**src/rtl/imem_port_arbiter.sv**
```systemverilog
// Instruction-memory port arbiter: fetch has priority, a bounded fetch streak
// guarantees load/store progress, and read responses are routed back to their issuer.
module imem_port_arbiter #(
   parameter int ADDR_WIDTH      = 32,
   parameter int DATA_WIDTH      = 32,
   parameter int MAX_FETCH_BURST = 4
) (
   input  logic                      clk,
   input  logic                      rst,
   input  logic                      flush,
   input  logic                      fetch_req,
   input  logic [ADDR_WIDTH-1:0]     fetch_addr,
   output logic                      fetch_gnt,
   output logic                      fetch_stall,
   output logic                      fetch_rvalid,
   output logic [DATA_WIDTH-1:0]     fetch_rdata,
   input  logic                      ls_req,
   input  logic                      ls_we,
   input  logic [ADDR_WIDTH-1:0]     ls_addr,
   input  logic [DATA_WIDTH-1:0]     ls_wdata,
   input  logic [DATA_WIDTH/8-1:0]   ls_be,
   output logic                      ls_gnt,
   output logic                      ls_rvalid,
   output logic [DATA_WIDTH-1:0]     ls_rdata,
   output logic                      mem_req,
   output logic                      mem_we,
   output logic [ADDR_WIDTH-1:0]     mem_addr,
   output logic [DATA_WIDTH-1:0]     mem_wdata,
   output logic [DATA_WIDTH/8-1:0]   mem_be,
   input  logic [DATA_WIDTH-1:0]     mem_rdata
);

   // state     | meaning
   // OWN_NONE  | no read issued last cycle (idle or ls write)
   // OWN_FETCH | last cycle issued a fetch read; data returns now
   // OWN_LS    | last cycle issued an ls read; data returns now

   localparam logic [3:0] MAX_STREAK = 4'(MAX_FETCH_BURST);

   typedef enum logic [1:0] {
      OWN_NONE  = 2'd0,
      OWN_FETCH = 2'd1,
      OWN_LS    = 2'd2
   } owner_t;

   owner_t     r_owner;
   owner_t     w_owner_nxt;
   logic [3:0] r_streak;
   logic [3:0] w_streak_nxt;
   logic       w_fetch_ok;
   logic       w_fetch_win;
   logic       w_fetch_gnt;
   logic       w_ls_gnt;

   // Fetch wins unless ls is waiting and the fetch streak has hit its cap.
   assign w_fetch_ok  = fetch_req & ~flush;
   assign w_fetch_win = w_fetch_ok & (~ls_req | (r_streak < MAX_STREAK));
   assign w_fetch_gnt = w_fetch_win & ~rst;
   assign w_ls_gnt    = ls_req & ~w_fetch_win & ~rst;

   always_ff @(posedge clk) begin
      if (rst) begin
         r_owner  <= OWN_NONE;
         r_streak <= 4'd0;
      end else begin
         r_owner  <= w_owner_nxt;
         r_streak <= w_streak_nxt;
      end
   end

   always_comb begin
      w_owner_nxt  = OWN_NONE;
      w_streak_nxt = r_streak;
      if (w_fetch_gnt)
         w_owner_nxt = OWN_FETCH;
      else if (w_ls_gnt && !ls_we)
         w_owner_nxt = OWN_LS;

      if (!ls_req || w_ls_gnt)
         w_streak_nxt = 4'd0;
      else if (w_fetch_gnt && (r_streak < MAX_STREAK))
         w_streak_nxt = r_streak + 4'd1;
   end

   always_comb begin
      fetch_gnt    = w_fetch_gnt;
      ls_gnt       = w_ls_gnt;
      fetch_stall  = fetch_req & ~w_fetch_gnt & ~rst;
      mem_req      = w_fetch_gnt | w_ls_gnt;
      mem_we       = w_ls_gnt & ls_we;
      mem_addr     = w_fetch_gnt ? fetch_addr : ls_addr;
      mem_wdata    = ls_wdata;
      mem_be       = w_fetch_gnt ? {(DATA_WIDTH/8){1'b1}} : ls_be;
      // A flush in the return cycle kills the now-stale fetch data.
      fetch_rvalid = (r_owner == OWN_FETCH) & ~flush & ~rst;
      ls_rvalid    = (r_owner == OWN_LS) & ~rst;
      fetch_rdata  = mem_rdata;
      ls_rdata     = mem_rdata;
   end

endmodule

```
**config.mk**
```make
export PLATFORM = asap7
export DESIGN_NAME = imem_port_arbiter
export DESIGN_NICKNAME = d
export VERILOG_FILES = /design/src/rtl/imem_port_arbiter.sv
export SDC_FILE = /design/constraint.sdc
export NUM_CORES = 1
export LEC_CHECK = 0
export BUFFER_PORTS_ARGS = -buffer_cell BUFx2_ASAP7_75t_R
export CAP_MARGIN = 25
export CORE_AREA = 0.5 0.5 9.1 9.3
export CORNER = BC
export DETAILED_ROUTE_END_ITERATION = 6
export DIE_AREA = 0 0 9.6 9.8
export PLACE_DENSITY_LB_ADDON = 0.3
export SYNTH_ARGS = -nofsm -noshare
export SYNTH_HDL_FRONTEND = slang
export SYNTH_SLANG_ARGS = --single-unit
```
**constraint.sdc**
```tcl
# times in ps, capacitances in fF
create_clock -name clk -period 380 [get_ports clk]
set_input_delay 38 -clock clk [delete_from_list [all_inputs] [get_ports clk]]
set_output_delay 38 -clock clk [all_outputs]
set_load 1 [all_outputs]
```
---- Yosys cells after proc, flatten, opt, wreduce, memory -nomap -nowiden ----
Index checks and enable logic that the tools add are counted.
operators by class
  multipliers ............................. 0
  order comparisons ....................... 1
  equal/unequal tests ..................... 2
  multiplexer cells ....................... 4
  reduce and logical (&&, ||, !) cells .... 7
  $add $sub $neg .......................... 1
  bitwise operators ....................... 18
  div/mod/pow operators ................... 0
  shifts and indexed selects .............. 0
operator list
  operator                                              number
  two-way mux 32 bit                                    1
  bitwise AND 1 bit                                     11
  NOT 1 bit                                             5
  adder 4 x 1 -> 4 bit (second input constant)          1
  < comparator 4 x 3 -> 1 bit (second input constant)   1
  two-way mux 4 bit                                     1
  OR reduction 2 bit                                    2
  equality test 2 x 1 -> 1 bit (second input constant)  1
  equality test 2 bit (second input constant)           1
  logical AND 1 bit                                     2
  zero test 1 bit                                       2
  two-way mux 2 bit                                     1
  bitwise OR 1 bit                                      2
  logical OR 1 bit                                      1
  two-way mux 1 bit                                     1
word-level totals
  ROM bits ................................ 0
  flip-flop bits (word level) ............. 6
  output and inout port bits .............. 139
  RAM bits ................................ 0
  memories kept ........................... 0
  bits in latches ......................... 0
  bits of input ports ..................... 138
  logic and storage cells ................. 36

---- Logic depth before layout (Yosys ltp) ----
Gate-level depths: netlist of run 1.
  word-level depth ........................ 9
  mapped depth ............................ 6
  gate-level depth less buffers ........... 4

---- Least setup slack after synthesis of run 1 ----
No wires, ideal clock.
  path kind ............................... register to output
  from .................................... register r_streak[2]
  to ...................................... output mem_addr[23]
  slack ................................... 211.5 ps
  data arrival time ....................... 130.5 ps
  required time ........................... 342.0 ps
  cell stages (with the launch flop) ...... 6
  cells stage by stage .................... DFFHQNx1 > NAND2x2 > AND2x4 > BUFx2 > OA21x2 > AO21x1
between the ends
  word-level cells in the longest chain between the ends .. 5
ends and longest elaborated chain
  item                         line  text
  from (decl)                  48    logic [3:0] r_streak;
  from (signal assigned)       67    r_streak <= w_streak_nxt;
  < comparator 4 x 3 -> 1 bit  57    assign w_fetch_win = w_fetch_ok & (~ls_req | (r_streak < MAX_STREAK));
  bitwise OR 1 bit             57
  bitwise AND 1 bit            57
  bitwise AND 1 bit            58    assign w_fetch_gnt = w_fetch_win & ~rst;
  two-way mux 32 bit           91    mem_addr = w_fetch_gnt ? fetch_addr : ls_addr;
  to (decl)                    27    output logic [ADDR_WIDTH-1:0] mem_addr,
No other way between the ends.

---- Worst setup path in the final report of run 1 ----
  from .................................... input fetch_req
  to ...................................... output mem_addr[5]
between the ends
  word-level cells in the longest chain between the ends .. 4
ends and longest elaborated chain
  item                line  text
  from (decl)         11    input logic fetch_req,
  bitwise AND 1 bit   56    assign w_fetch_ok = fetch_req & ~flush;
  bitwise AND 1 bit   57
  bitwise AND 1 bit   58
  two-way mux 32 bit  91
No other way between the ends.

==> results of run 1 <==
[cells in the final DEF (no fill, tap or decap)]
cell,count
INVx1,4
OR3x1,3
OR4x1,1
AO21x1,32
AND4x2,1
BUFx3,1
TIELOx1,1
NAND2x2,1
BUFx2,119
NOR2x2,1
AND5x1,1
INVx2,2
DFFHQNx1,6
OA211x2,2
NOR2x1,2
OAI21x1,1
OA21x2,32
AND3x1,2
AND2x2,2
OR2x2,5
AND2x4,1
[stage by stage]
step	util, %	area, sq um	hold WS (ps)	worst slack, ps
2_1_floorplan	-	18.74	38.24	211.5
3_3_place_gp	28.36	20.91	45.35	115.1
3_5_place_dp	28.36	20.91	45.96	110.8
4_1_cts	28.66	21.13	28.16	105.7
5_1_grt	28.66	21.13	27.06	99.50
6_report	28.66	21.13	28.44	112.0
[kinds of logic after synthesis]
family	after synthesis
buffers and inverters	113
other	1
flip-flops	6
AND/OR/NAND/NOR	20
AO/OA/AOI/OAI	67
[flip-flops by register name (all words and copies together) (netlist names)]
register	count
r_streak	4
r_owner	2
[layer usage]
metal	vias up	GRT usage, %	wire (um)
M7	-	0	0
M1	613	-	-
M4	158	2.198	82
M6	0	1.798	11
M5	62	4.726	69
M2	672	9.784	135
M3	146	7.986	146
[worst paths after layout]
path | startpoint | endpoint | slack (ps) | cells after the start
worst max register to register | r_streak[2] | r_streak[0] | 174 | 4
worst min-delay path | ls_req | r_streak[1] | 28 | 2
worst min register to register | r_streak[3] | r_streak[2] | 46 | 1
worst max-delay path | fetch_req | mem_addr[5] | 112 | 6
[critical path: cells and delay by family]
| family | cells | cell delay (ps) |
|---|---|---|
| AND/OR/NAND/NOR | 2 | 117 |
| buffers and inverters | 3 | 33 |
| AO/OA/AOI/OAI | 1 | 30 |
[area by class of cell]
| class | instances | area, sq um |
|---|---|---|
| sequential | 6 | 1.750 |
| tie | 1 | 0.04374 |
| clock buffer | 3 | 0.2187 |
| tap | 64 | 1.866 |
| timing repair buffer | 117 | 8.544 |
| fill | 360 | 52.59 |
| inverter | 6 | 0.2916 |
| multi-input combinational | 87 | 8.413 |
[power breakdown]
part	internal, W	leakage, nW	switching [W]	total [W]
Clock	0.0000105	0.130	0.00000871	0.0000192
Sequential	0.0000244	0.971	0.000000496	0.0000249
Combinational	0.0000401	10.6	0.0000219	0.0000621
==> flow_metrics.py, run 1 <==
metrics = {
    "run_status": {
        "outcome": "finished clean",
    },
    "synth": {
        "synth-compound-area-share_pct": 34.24,
        "synth_area_leaders": "BUFx2 39%, OA21x2 17%, AO21x1 15%",
        "synthTopCellsByCount": "99 x BUFx2, 32 x AO21x1, 32 x OA21x2, 6 x DFFHQNx1",
        "synth_comb_area_leader": "buffers and inverters",
        "ys_types": 23,
        "syn_area_sq_um": 18.74,
        "syn_inst": 207,
        "ys_async_sr_fraction_pct": 0,
        "synth_top_cell_area_share_pct": 38.52,
        "yosysTopAreaCell": "BUFx2",
        "ys_warn_count": 1,
        "synth.most_common_cell": "BUFx2",
        "synth-simple-area-share_pct": 10.66,
        "synth_xor_area_share_pct": 0,
        "yosysSeqAreaShare_pct": 9.339,
        "postSynthAreaPerCell_sq_um": 0.09051,
        "syn-num-nets": 345,
        "synth_ff_type": "DFFHQNx1",
        "ys_seq_elements": 6,
        "synthAdderAreaFrac_pct": 0,
    },
    "layout": {
        "drive_above_1_share_pct": 75.91,
        "finalNetCount": 360,
        "fin_cells": 284,
        "num_antenna_cells": 0,
        "syn_to_final_growth_pct": 12.76,
    },
    "pwr": {
        "p_total_w": 0.0001062,
        "power.density_nw_per_um2": 5028,
        "ir_drop_mv": 0.6529,
        "leakage_nw": 11.74,
    },
    "floorplan": {
        "ios": 277,
        "start_util_pct": 25.42,
        "core_area_sq_um": 73.72,
        "die_x_um": 9.600,
        "die-area_sq_um": 94.08,
        "die_y_um": 9.800,
        "rows": 32,
    },
    "timing": {
        "tns_ps": 0,
        "max_freq_ghz": 3.731,
        "tightest_slew_ps": 114.9,
        "skew_ps": 1.021,
        "rsz0062_at_grt": "false",
        "hold_viol_final": 0,
        "fin_crit_ps": 268.0,
        "slew_viol_final": 0,
        "fin_crit_sh_pct": 70.53,
        "setup_violations": 0,
        "slew_headroom_pct": 64.11,
    },
    "clocking": {
        "numClockSinks": 6,
        "ctsResizeCount": 0,
        "htreeDepth": 1,
        "insertion_delay_ps": 26,
        "cts_tree": "built",
        "cts_setup_buffers": 0,
        "ctsHoldBuffers": 0,
        "clock_path_buffers": 2,
        "ctsRootBufferMaster": "BUFx2",
        "cts_buffers": 3,
        "path_clk_slew_ps": 9,
    },
    "drt": {
        "dr.pass1.iters": 2,
        "wire_per_inst_um": 1.567,
        "drt_iter0_drc": 20,
        "viasPerCell": 5.813,
        "wirelength_um": 445,
        "vias": 1651,
        "drc": 0,
        "ant_nets": 0,
    },
    "global_route": {
        "grt_max_degree": 41,
        "grt_pass1_vias": 1594,
        "grt_pass1_wl_um": 642,
        "grt-ovfl-total": 0,
        "track_usage_pct": 5.118,
    },
    "worst_setup_path": {
        "startpoint_type": "primary input",
        "crit_fanout": 40,
        "critPathArrivalTime_ps": 230,
        "cpPeakStageDelay_ps": 66,
        "required_ps": 342,
        "critPathKind": "primary input to output pin",
        "worstPathCellList": "BUFx2, INVx2, OR3x1, NOR2x2, AO21x1, BUFx2",
        "critPathCaptureType": "output pin",
        "path_common_cell": "BUFx2",
        "cp_slowest_cell": "NOR2x2",
    },
    "run": {
        "max_cap_violations": 0,
    },
    "placement": {
        "portBuffers": 116,
        "dp.cells": 281,
        "hpwl_um": 349.2,
        "gp_congestion": 0.5118,
    },
    "min_path": {
        "holdCritPathClass": "primary input to register",
    },
}
No activity file was read; power rests on OpenSTA's default activity.
==> inputs of run 2 (changes only) <==
--- a/config.mk
+++ b/config.mk
@@ -7,10 +7,10 @@
 export LEC_CHECK = 0
 export BUFFER_PORTS_ARGS = -buffer_cell BUFx2_ASAP7_75t_R
 export CAP_MARGIN = 25
-export CORE_AREA = 0.5 0.5 9.1 9.3
+export CORE_MARGIN = 0.5
+export CORE_UTILIZATION = 26
 export CORNER = BC
 export DETAILED_ROUTE_END_ITERATION = 6
-export DIE_AREA = 0 0 9.6 9.8
 export PLACE_DENSITY_LB_ADDON = 0.3
 export SYNTH_ARGS = -nofsm -noshare
 export SYNTH_HDL_FRONTEND = slang
==> constraint.sdc (replaced) <==
# times in ps, capacitances in fF
create_clock -name clk -period 218 [get_ports clk]
set_input_delay 21.8 -clock clk [delete_from_list [all_inputs] [get_ports clk]]
set_output_delay 21.8 -clock clk [all_outputs]
set_load 1 [all_outputs]
==> run 2 against run 1 <==
Effect of this change:
- the run now ends with setup timing unresolved
- first-iteration DRC count decreased by 30%
- power increased by 77%
- global-route usage increased by 0.22 points
- worst hold slack got worse by 15 ps
- count of clock-buffer cells in the layout unchanged
- sequential cell count unchanged
- sequential share of layout area decreased by 0.23 points
- via count increased by 0.85%
- die area decreased by 4.3%
- core utilization increased by 2.2 points
- wire length increased by 2.9%
==> flow_metrics.py, run 2 (synthesis results as in run 1) <==
metrics = {
    "run_status": {
        "outcome": "finished with violations",
        "violations": "setup timing",
    },
    "floorplan": {
        "die-area_sq_um": 90.02,
        "core_area_sq_um": 70.51,
        "die_x_um": 9.488,
        "rows": 31,
        "die_y_um": 9.488,
        "ios": 277,
        "start_util_pct": 26.57,
    },
    "global_route": {
        "grt_pass1_wl_um": 639,
        "use_m2_pct": 10.87,
        "top_usage_layer": "M2",
        "grtUsagem4_pct": 2.303,
        "grt_use_m3_pct": 7.935,
        "grt_max_degree": 41,
        "grt_pass1_vias": 1541,
        "grt-ovfl-total": 0,
        "track_usage_pct": 5.341,
    },
    "timing": {
        "layout_setup_ws_ps": -5.706,
        "fin_crit_sh_pct": 102.6,
        "max_freq_ghz": 4.470,
        "rsz0062_at_grt": "false",
        "hold_viol_final": 0,
        "setup_violations": 15,
        "tightest_slew_ps": 76.28,
        "skew_ps": 1.193,
        "fin_crit_ps": 223.7,
        "slew_viol_final": 0,
        "tns_ps": -55.58,
        "slew_headroom_pct": 76.16,
    },
    "layout": {
        "multi_input_comb_area_sq_um": 8.588,
        "num_antenna_cells": 0,
        "regMostFlops": "r_streak",
        "drive_above_1_share_pct": 76.55,
        "fin_cells": 288,
        "fillers": 383,
        "fin_area_sq_um": 21.74,
        "syn_to_final_growth_pct": 16.03,
        "largest_reg_flops": 4,
        "top_regs": "r_streak x4, r_owner x2",
        "finalNetCount": 366,
        "final_common_cell": "BUFx2",
        "seq_area_sq_um": 1.750,
        "final_cell_mix": "119 x BUFx2, 32 x OA21x2, 32 x AO21x1",
    },
    "pwr": {
        "p_total_w": 0.0001884,
        "leakage_nw": 12.45,
        "ir_drop_mv": 1.084,
        "power.density_nw_per_um2": 8667,
    },
    "placement": {
        "dp.cells": 281,
        "gp_congestion": 0.4973,
        "portBuffers": 116,
        "hpwl_um": 354,
        "dpl_cell_area_sq_um": 21.08,
    },
    "drt": {
        "viasPerCell": 5.781,
        "wirelength_um": 458,
        "ant_nets": 0,
        "vias": 1665,
        "drt_iter0_drc": 14,
        "dr.pass1.iters": 2,
        "wire_per_inst_um": 1.590,
        "drc": 0,
    },
    "worst_setup_path": {
        "critPathCaptureType": "output pin",
        "critPathKind": "register to output pin",
        "crit_fanout": 40,
        "cpPeakStageDelay_ps": 42,
        "critPathArrivalTime_ps": 202,
        "cp_slowest_cell": "DFFHQNx1",
        "r2r-start": "r_streak[3]",
        "cp-startpoint": "r_streak[3]",
        "worstPathCellList": "NAND2x2, AND2x6, NOR2x2, BUFx6f, AO21x1, BUFx2",
        "required_ps": 196,
        "startpoint_type": "register",
    },
    "min_path": {
        "min_from": "ls_we",
        "holdCritPathClass": "primary input to register",
    },
    "clocking": {
        "htreeDepth": 1,
        "path_clk_slew_ps": 10,
        "clock_path_buffers": 2,
        "ctsRootBufferMaster": "BUFx2",
        "cts_tree": "built",
        "insertion_delay_ps": 26,
        "numClockSinks": 6,
        "ctsHoldBuffers": 0,
        "cts_buffers": 3,
    },
    "run": {
        "max_cap_violations": 0,
    },
}
-- run 2: cell count changes in the layout (fill, tap and decap cells not counted), sizes merged --
cell	change
AND2	+1
BUF	+5
-- run 2: final timing paths --
check | cells past startpoint | slack, ps | endpoint
worst max-delay path | 6 | -6 | mem_addr[29]
worst min register to register | 1 | 45 | r_streak[2]
worst max register to register | 5 | 65 | r_streak[0]
worst min-delay path | 3 | 13 | r_owner[1]
-- run 2: layout make-up --
cell class                      instances  share of cell area [%]
Clock buffer                            3                   1.006
Multi-Input combinational cell         88                   39.50
Sequential cell                         6                   8.048
Timing Repair Buffer                  122                   41.58
Tap cell                               62                   8.317
Inverter                                6                   1.341
Tie cell                                1                  0.2012
-- run 2: per-layer routing --
metal | routed length, um | share of wire, %
M2 | 148 | 32
M3 | 152 | 33
M4 | 74 | 16
M5 | 67 | 15
M6 | 16 | 3.5
M7 | 0 | 0
-- run 2: what timing repair did --
item	CTS	global route
setup endpoints to repair	37	37
setup buffers	0	3
cloned	0	1
pin swaps	1	2
resized for setup	1	0
-- run 2: critical path: cells and delay by family, from the launching register on --
| family | cells | cell delay, ps |
|---|---|---|
| simple gates | 3 | 53 |
| flops | 1 | 42 |
| buf+inv | 2 | 32 |
| compound gates | 1 | 26 |
-- run 2: through the flow --
step,worst slack (ps),hold slack (ps),utilization (%)
floorplan,65.69,22.04,-
global placement,24.22,40.27,29.90
detailed placement,23.18,40.50,29.90
CTS,0.07147,11.72,30.25
global route,3.399,13.36,30.83
finish,-5.706,13.28,30.83
-- run 2: report_power, final --
part | switching (W) | internal [W]
clock | 0.0000146 | 0.0000183
sequential | 0.000000852 | 0.0000426
combinational | 0.0000391 | 0.0000730
total | 0.0000545 | 0.000134
==> inputs of run 3 (changes only) <==
--- a/config.mk
+++ b/config.mk
@@ -5,13 +5,15 @@
 export SDC_FILE = /design/constraint.sdc
 export NUM_CORES = 1
 export LEC_CHECK = 0
+export ABC_AREA = 1
 export BUFFER_PORTS_ARGS = -buffer_cell BUFx2_ASAP7_75t_R
 export CAP_MARGIN = 25
 export CORE_MARGIN = 0.5
-export CORE_UTILIZATION = 26
+export CORE_UTILIZATION = 27
 export CORNER = BC
 export DETAILED_ROUTE_END_ITERATION = 6
 export PLACE_DENSITY_LB_ADDON = 0.3
+export SETUP_SLACK_MARGIN = 5.0
 export SYNTH_ARGS = -nofsm -noshare
 export SYNTH_HDL_FRONTEND = slang
 export SYNTH_SLANG_ARGS = --single-unit
==> run 3 against run 2 <==
Effect of this change:
- the run now ends clean
- worst hold slack got worse by 7.8 ps
- highest routed layer unchanged
- die area increased by 2.4%
- setup slack improved by 17 ps
- cell count increased by 14%
- wire length increased by 3.1%
- first-iteration DRC count increased by 43%
- sequential share of layout area decreased by 0.69 points
- largest cell class unchanged
- sequential cell count unchanged
- register-to-register slack improved by 7 ps
==> flow_metrics.py, run 3 <==
metrics = {
    "timing": {
        "tns_ps": 0,
        "setup_violations": 0,
        "skew_ps": 0.8317,
        "rsz0062_at_grt": "false",
        "fin_crit_ps": 207.0,
        "max_freq_ghz": 4.832,
        "tightest_slew_ps": 55.08,
        "slew_headroom_pct": 82.79,
        "hold_viol_final": 0,
        "slew_viol_final": 0,
        "fin_crit_sh_pct": 94.94,
    },
    "min_path": {
        "holdCritPathClass": "primary input to register",
        "min_from": "rst",
        "whs_path_depth": 2,
        "min_delay_worst_endpoint": "r_owner[0]",
    },
    "synth": {
        "ys_types": 20,
        "syn-num-nets": 382,
        "synth.most_common_cell": "BUFx2",
        "ys_warn_count": 1,
        "yosysTopAreaCell": "BUFx2",
        "synth_top_cell_area_share_pct": 37.23,
        "syn_inst": 244,
        "synth_area_leaders": "BUFx2 37%, AO21x1 16%, NOR2x1 14%",
        "yosysSeqAreaShare_pct": 8.759,
        "postSynthAreaPerCell_sq_um": 0.08186,
        "ys_async_sr_fraction_pct": 0,
        "ys_seq_elements": 6,
        "synthTopCellsByCount": "102 x BUFx2, 41 x INVx1, 36 x AO21x1, 33 x NOR2x1, 6 x DFFHQNx1",
        "synth_ff_type": "DFFHQNx1",
        "syn_area_sq_um": 19.98,
    },
    "pwr": {
        "ir_drop_mv": 1.497,
        "p_total_w": 0.0001867,
        "leakage_nw": 13.26,
        "power.density_nw_per_um2": 7857,
    },
    "global_route": {
        "grt_pass1_wl_um": 626,
        "grt_pass1_vias": 1608,
        "track_usage_pct": 5.213,
        "grt_max_degree": 41,
        "grt-ovfl-total": 0,
    },
    "layout": {
        "drive_above_1_share_pct": 49.62,
        "finalNetCount": 406,
        "final_cell_mix": "119 x BUFx2, 41 x INVx1, 36 x AO21x1",
        "syn_to_final_growth_pct": 18.98,
        "top_regs": "r_streak x4, r_owner x2",
        "final_common_cell": "BUFx2",
        "fin_area_sq_um": 23.77,
        "largest_reg_flops": 4,
        "regMostFlops": "r_streak",
        "postLayoutCoreUtil_pct": 33.28,
        "fillers": 398,
        "num_antenna_cells": 0,
    },
    "worst_setup_path": {
        "startpoint_type": "register",
        "cp_top_family": "buffers and inverters",
        "r2r-start": "r_streak[2]",
        "critPathKind": "register to output pin",
        "crit_fanout": 20,
        "cpPeakStageDelay_ps": 43,
        "critPathCaptureType": "output pin",
        "crit_buf_inv": 3,
        "critPathArrivalTime_ps": 185,
        "required_ps": 196,
        "worstPathCellList": "NAND2x2, AOI211x1, BUFx6f, BUFx10, NOR2x1, AO21x1, BUFx2",
        "cp_slowest_cell": "DFFHQNx1",
        "r2r_cells": 6,
        "r2r-end": "r_owner[1]",
        "reg2reg_slack_ps": 72,
    },
    "floorplan": {
        "core_area_sq_um": 71.41,
        "ios": 277,
        "die_x_um": 9.601,
        "die-area_sq_um": 92.18,
        "die_y_um": 9.601,
        "rows": 31,
        "start_util_pct": 27.97,
    },
    "drt": {
        "vias": 1735,
        "dr.pass1.iters": 2,
        "viasPerCell": 5.290,
        "drt_iter0_drc": 20,
        "wire_per_inst_um": 1.439,
        "drc": 0,
        "wirelength_um": 472,
        "ant_nets": 0,
    },
    "clocking": {
        "insertion_delay_ps": 26,
        "path_clk_slew_ps": 9,
        "cts_tree": "built",
        "numClockSinks": 6,
        "htreeDepth": 1,
        "ctsRootBufferMaster": "BUFx2",
        "clock_path_buffers": 2,
        "cts_buffers": 3,
    },
    "placement": {
        "portBuffers": 116,
        "gp_congestion": 0.5112,
        "dpl_cell_area_sq_um": 22.72,
        "hpwl_um": 383.2,
    },
    "run_status": {
        "outcome": "finished clean",
    },
    "run": {
        "max_cap_violations": 0,
    },
}
==> run 3: cell count changes after synthesis, moves of 2 or more <==
cell and change:
AOI211x1 +2, INVx2 -2, AO21x1 +4, AOI21x1 +2
NAND2x1 +4, BUFx6f -4, OA21x2 -31, BUFx2 +3
OA211x2 -2, NAND3x1 +3, OR3x1 -3, NOR2x1 +31
OR2x2 -5, INVx1 +37
==> run 3: worst max path at each step <==
stage                     depth (start not counted)        start  slack (ps)      endpoint
after CTS                                         6  r_streak[2]           5  mem_addr[10]
after floorplan                                   5  r_streak[2]          43  mem_addr[12]
after global routing                              7  r_streak[2]           6   mem_addr[3]
after detailed placement                          6  r_streak[2]          29  mem_addr[10]
after global placement                            6  r_streak[2]          32  mem_addr[16]
final                                             7  r_streak[2]          11  mem_addr[19]
==> run 3: metrics by stage <==
| stage | worst slack, ps | instances | hold WS (ps) |
|---|---|---|---|
| 2_1_floorplan | 42.98 | 244 | 17.06 |
| 3_3_place_gp | 32.44 | 319 | 33.53 |
| 3_5_place_dp | 29.16 | 319 | 33.26 |
| 4_1_cts | 5.316 | 322 | 5.078 |
| 5_1_grt | 5.566 | 328 | 4.537 |
| 6_report | 11.04 | 328 | 5.462 |
==> run 3: cells by family after synthesis <==
| family | share of synthesized area [%] |
|---|---|
| flip-flops | 8.759 |
| other | 0.2190 |
| AO/OA/AOI/OAI | 19.78 |
| XOR/XNOR | 0.8029 |
| buffers and inverters | 47.81 |
| AND/OR/NAND/NOR | 22.63 |
==> run 3: power by group <==
group / total (W) / leakage (nW) / switching, W / internal, W
Clock: 0.0000324 / 0.130 / 0.0000142 / 0.0000182
Combinational: 0.000111 / 12.2 / 0.0000446 / 0.0000664
Sequential: 0.0000433 / 0.972 / 0.000000727 / 0.0000426
==> run 3: per-layer routing <==
metal	part of all wire, %	track usage [%]	up-vias	routed length, um
M1	-	-	683	-
M2	28	9.050	694	133
M3	33	8.307	135	156
M4	17	2.608	170	82
M5	17	4.755	53	81
M6	3.6	2.576	0	17
M7	0	0	-	0
==> run 3: worst reg2reg max path, stage delays in order (launching register included) <==
cell      delay (ps)
DFFHQNx1          43
NAND2x2           15
BUFx3             15
NAND2x1            9
NAND2x1           14
AND3x1            24
AND2x2            16
==> run 3: timing repair <==
action / 4_1_cts / 5_1_grt
hold buffers: 0 / 0
gates cloned: 0 / 2
endpoints found under the setup margin: 13 / 30
resized for setup: 5 / 6
pin swaps: 0 / 1
setup buffers: 0 / 4
==> run 3: area by class of cell <==
cell class | instances | area (sq um) | area share, %
inverters | 41 | 1.793 | 7.546
multi-input cells | 91 | 8.631 | 36.32
well taps | 62 | 1.808 | 7.607
clock buffers | 3 | 0.2187 | 0.9202
repair buffers | 124 | 9.521 | 40.06
flip-flops and latches | 6 | 1.750 | 7.362
tie cells | 1 | 0.04374 | 0.1840
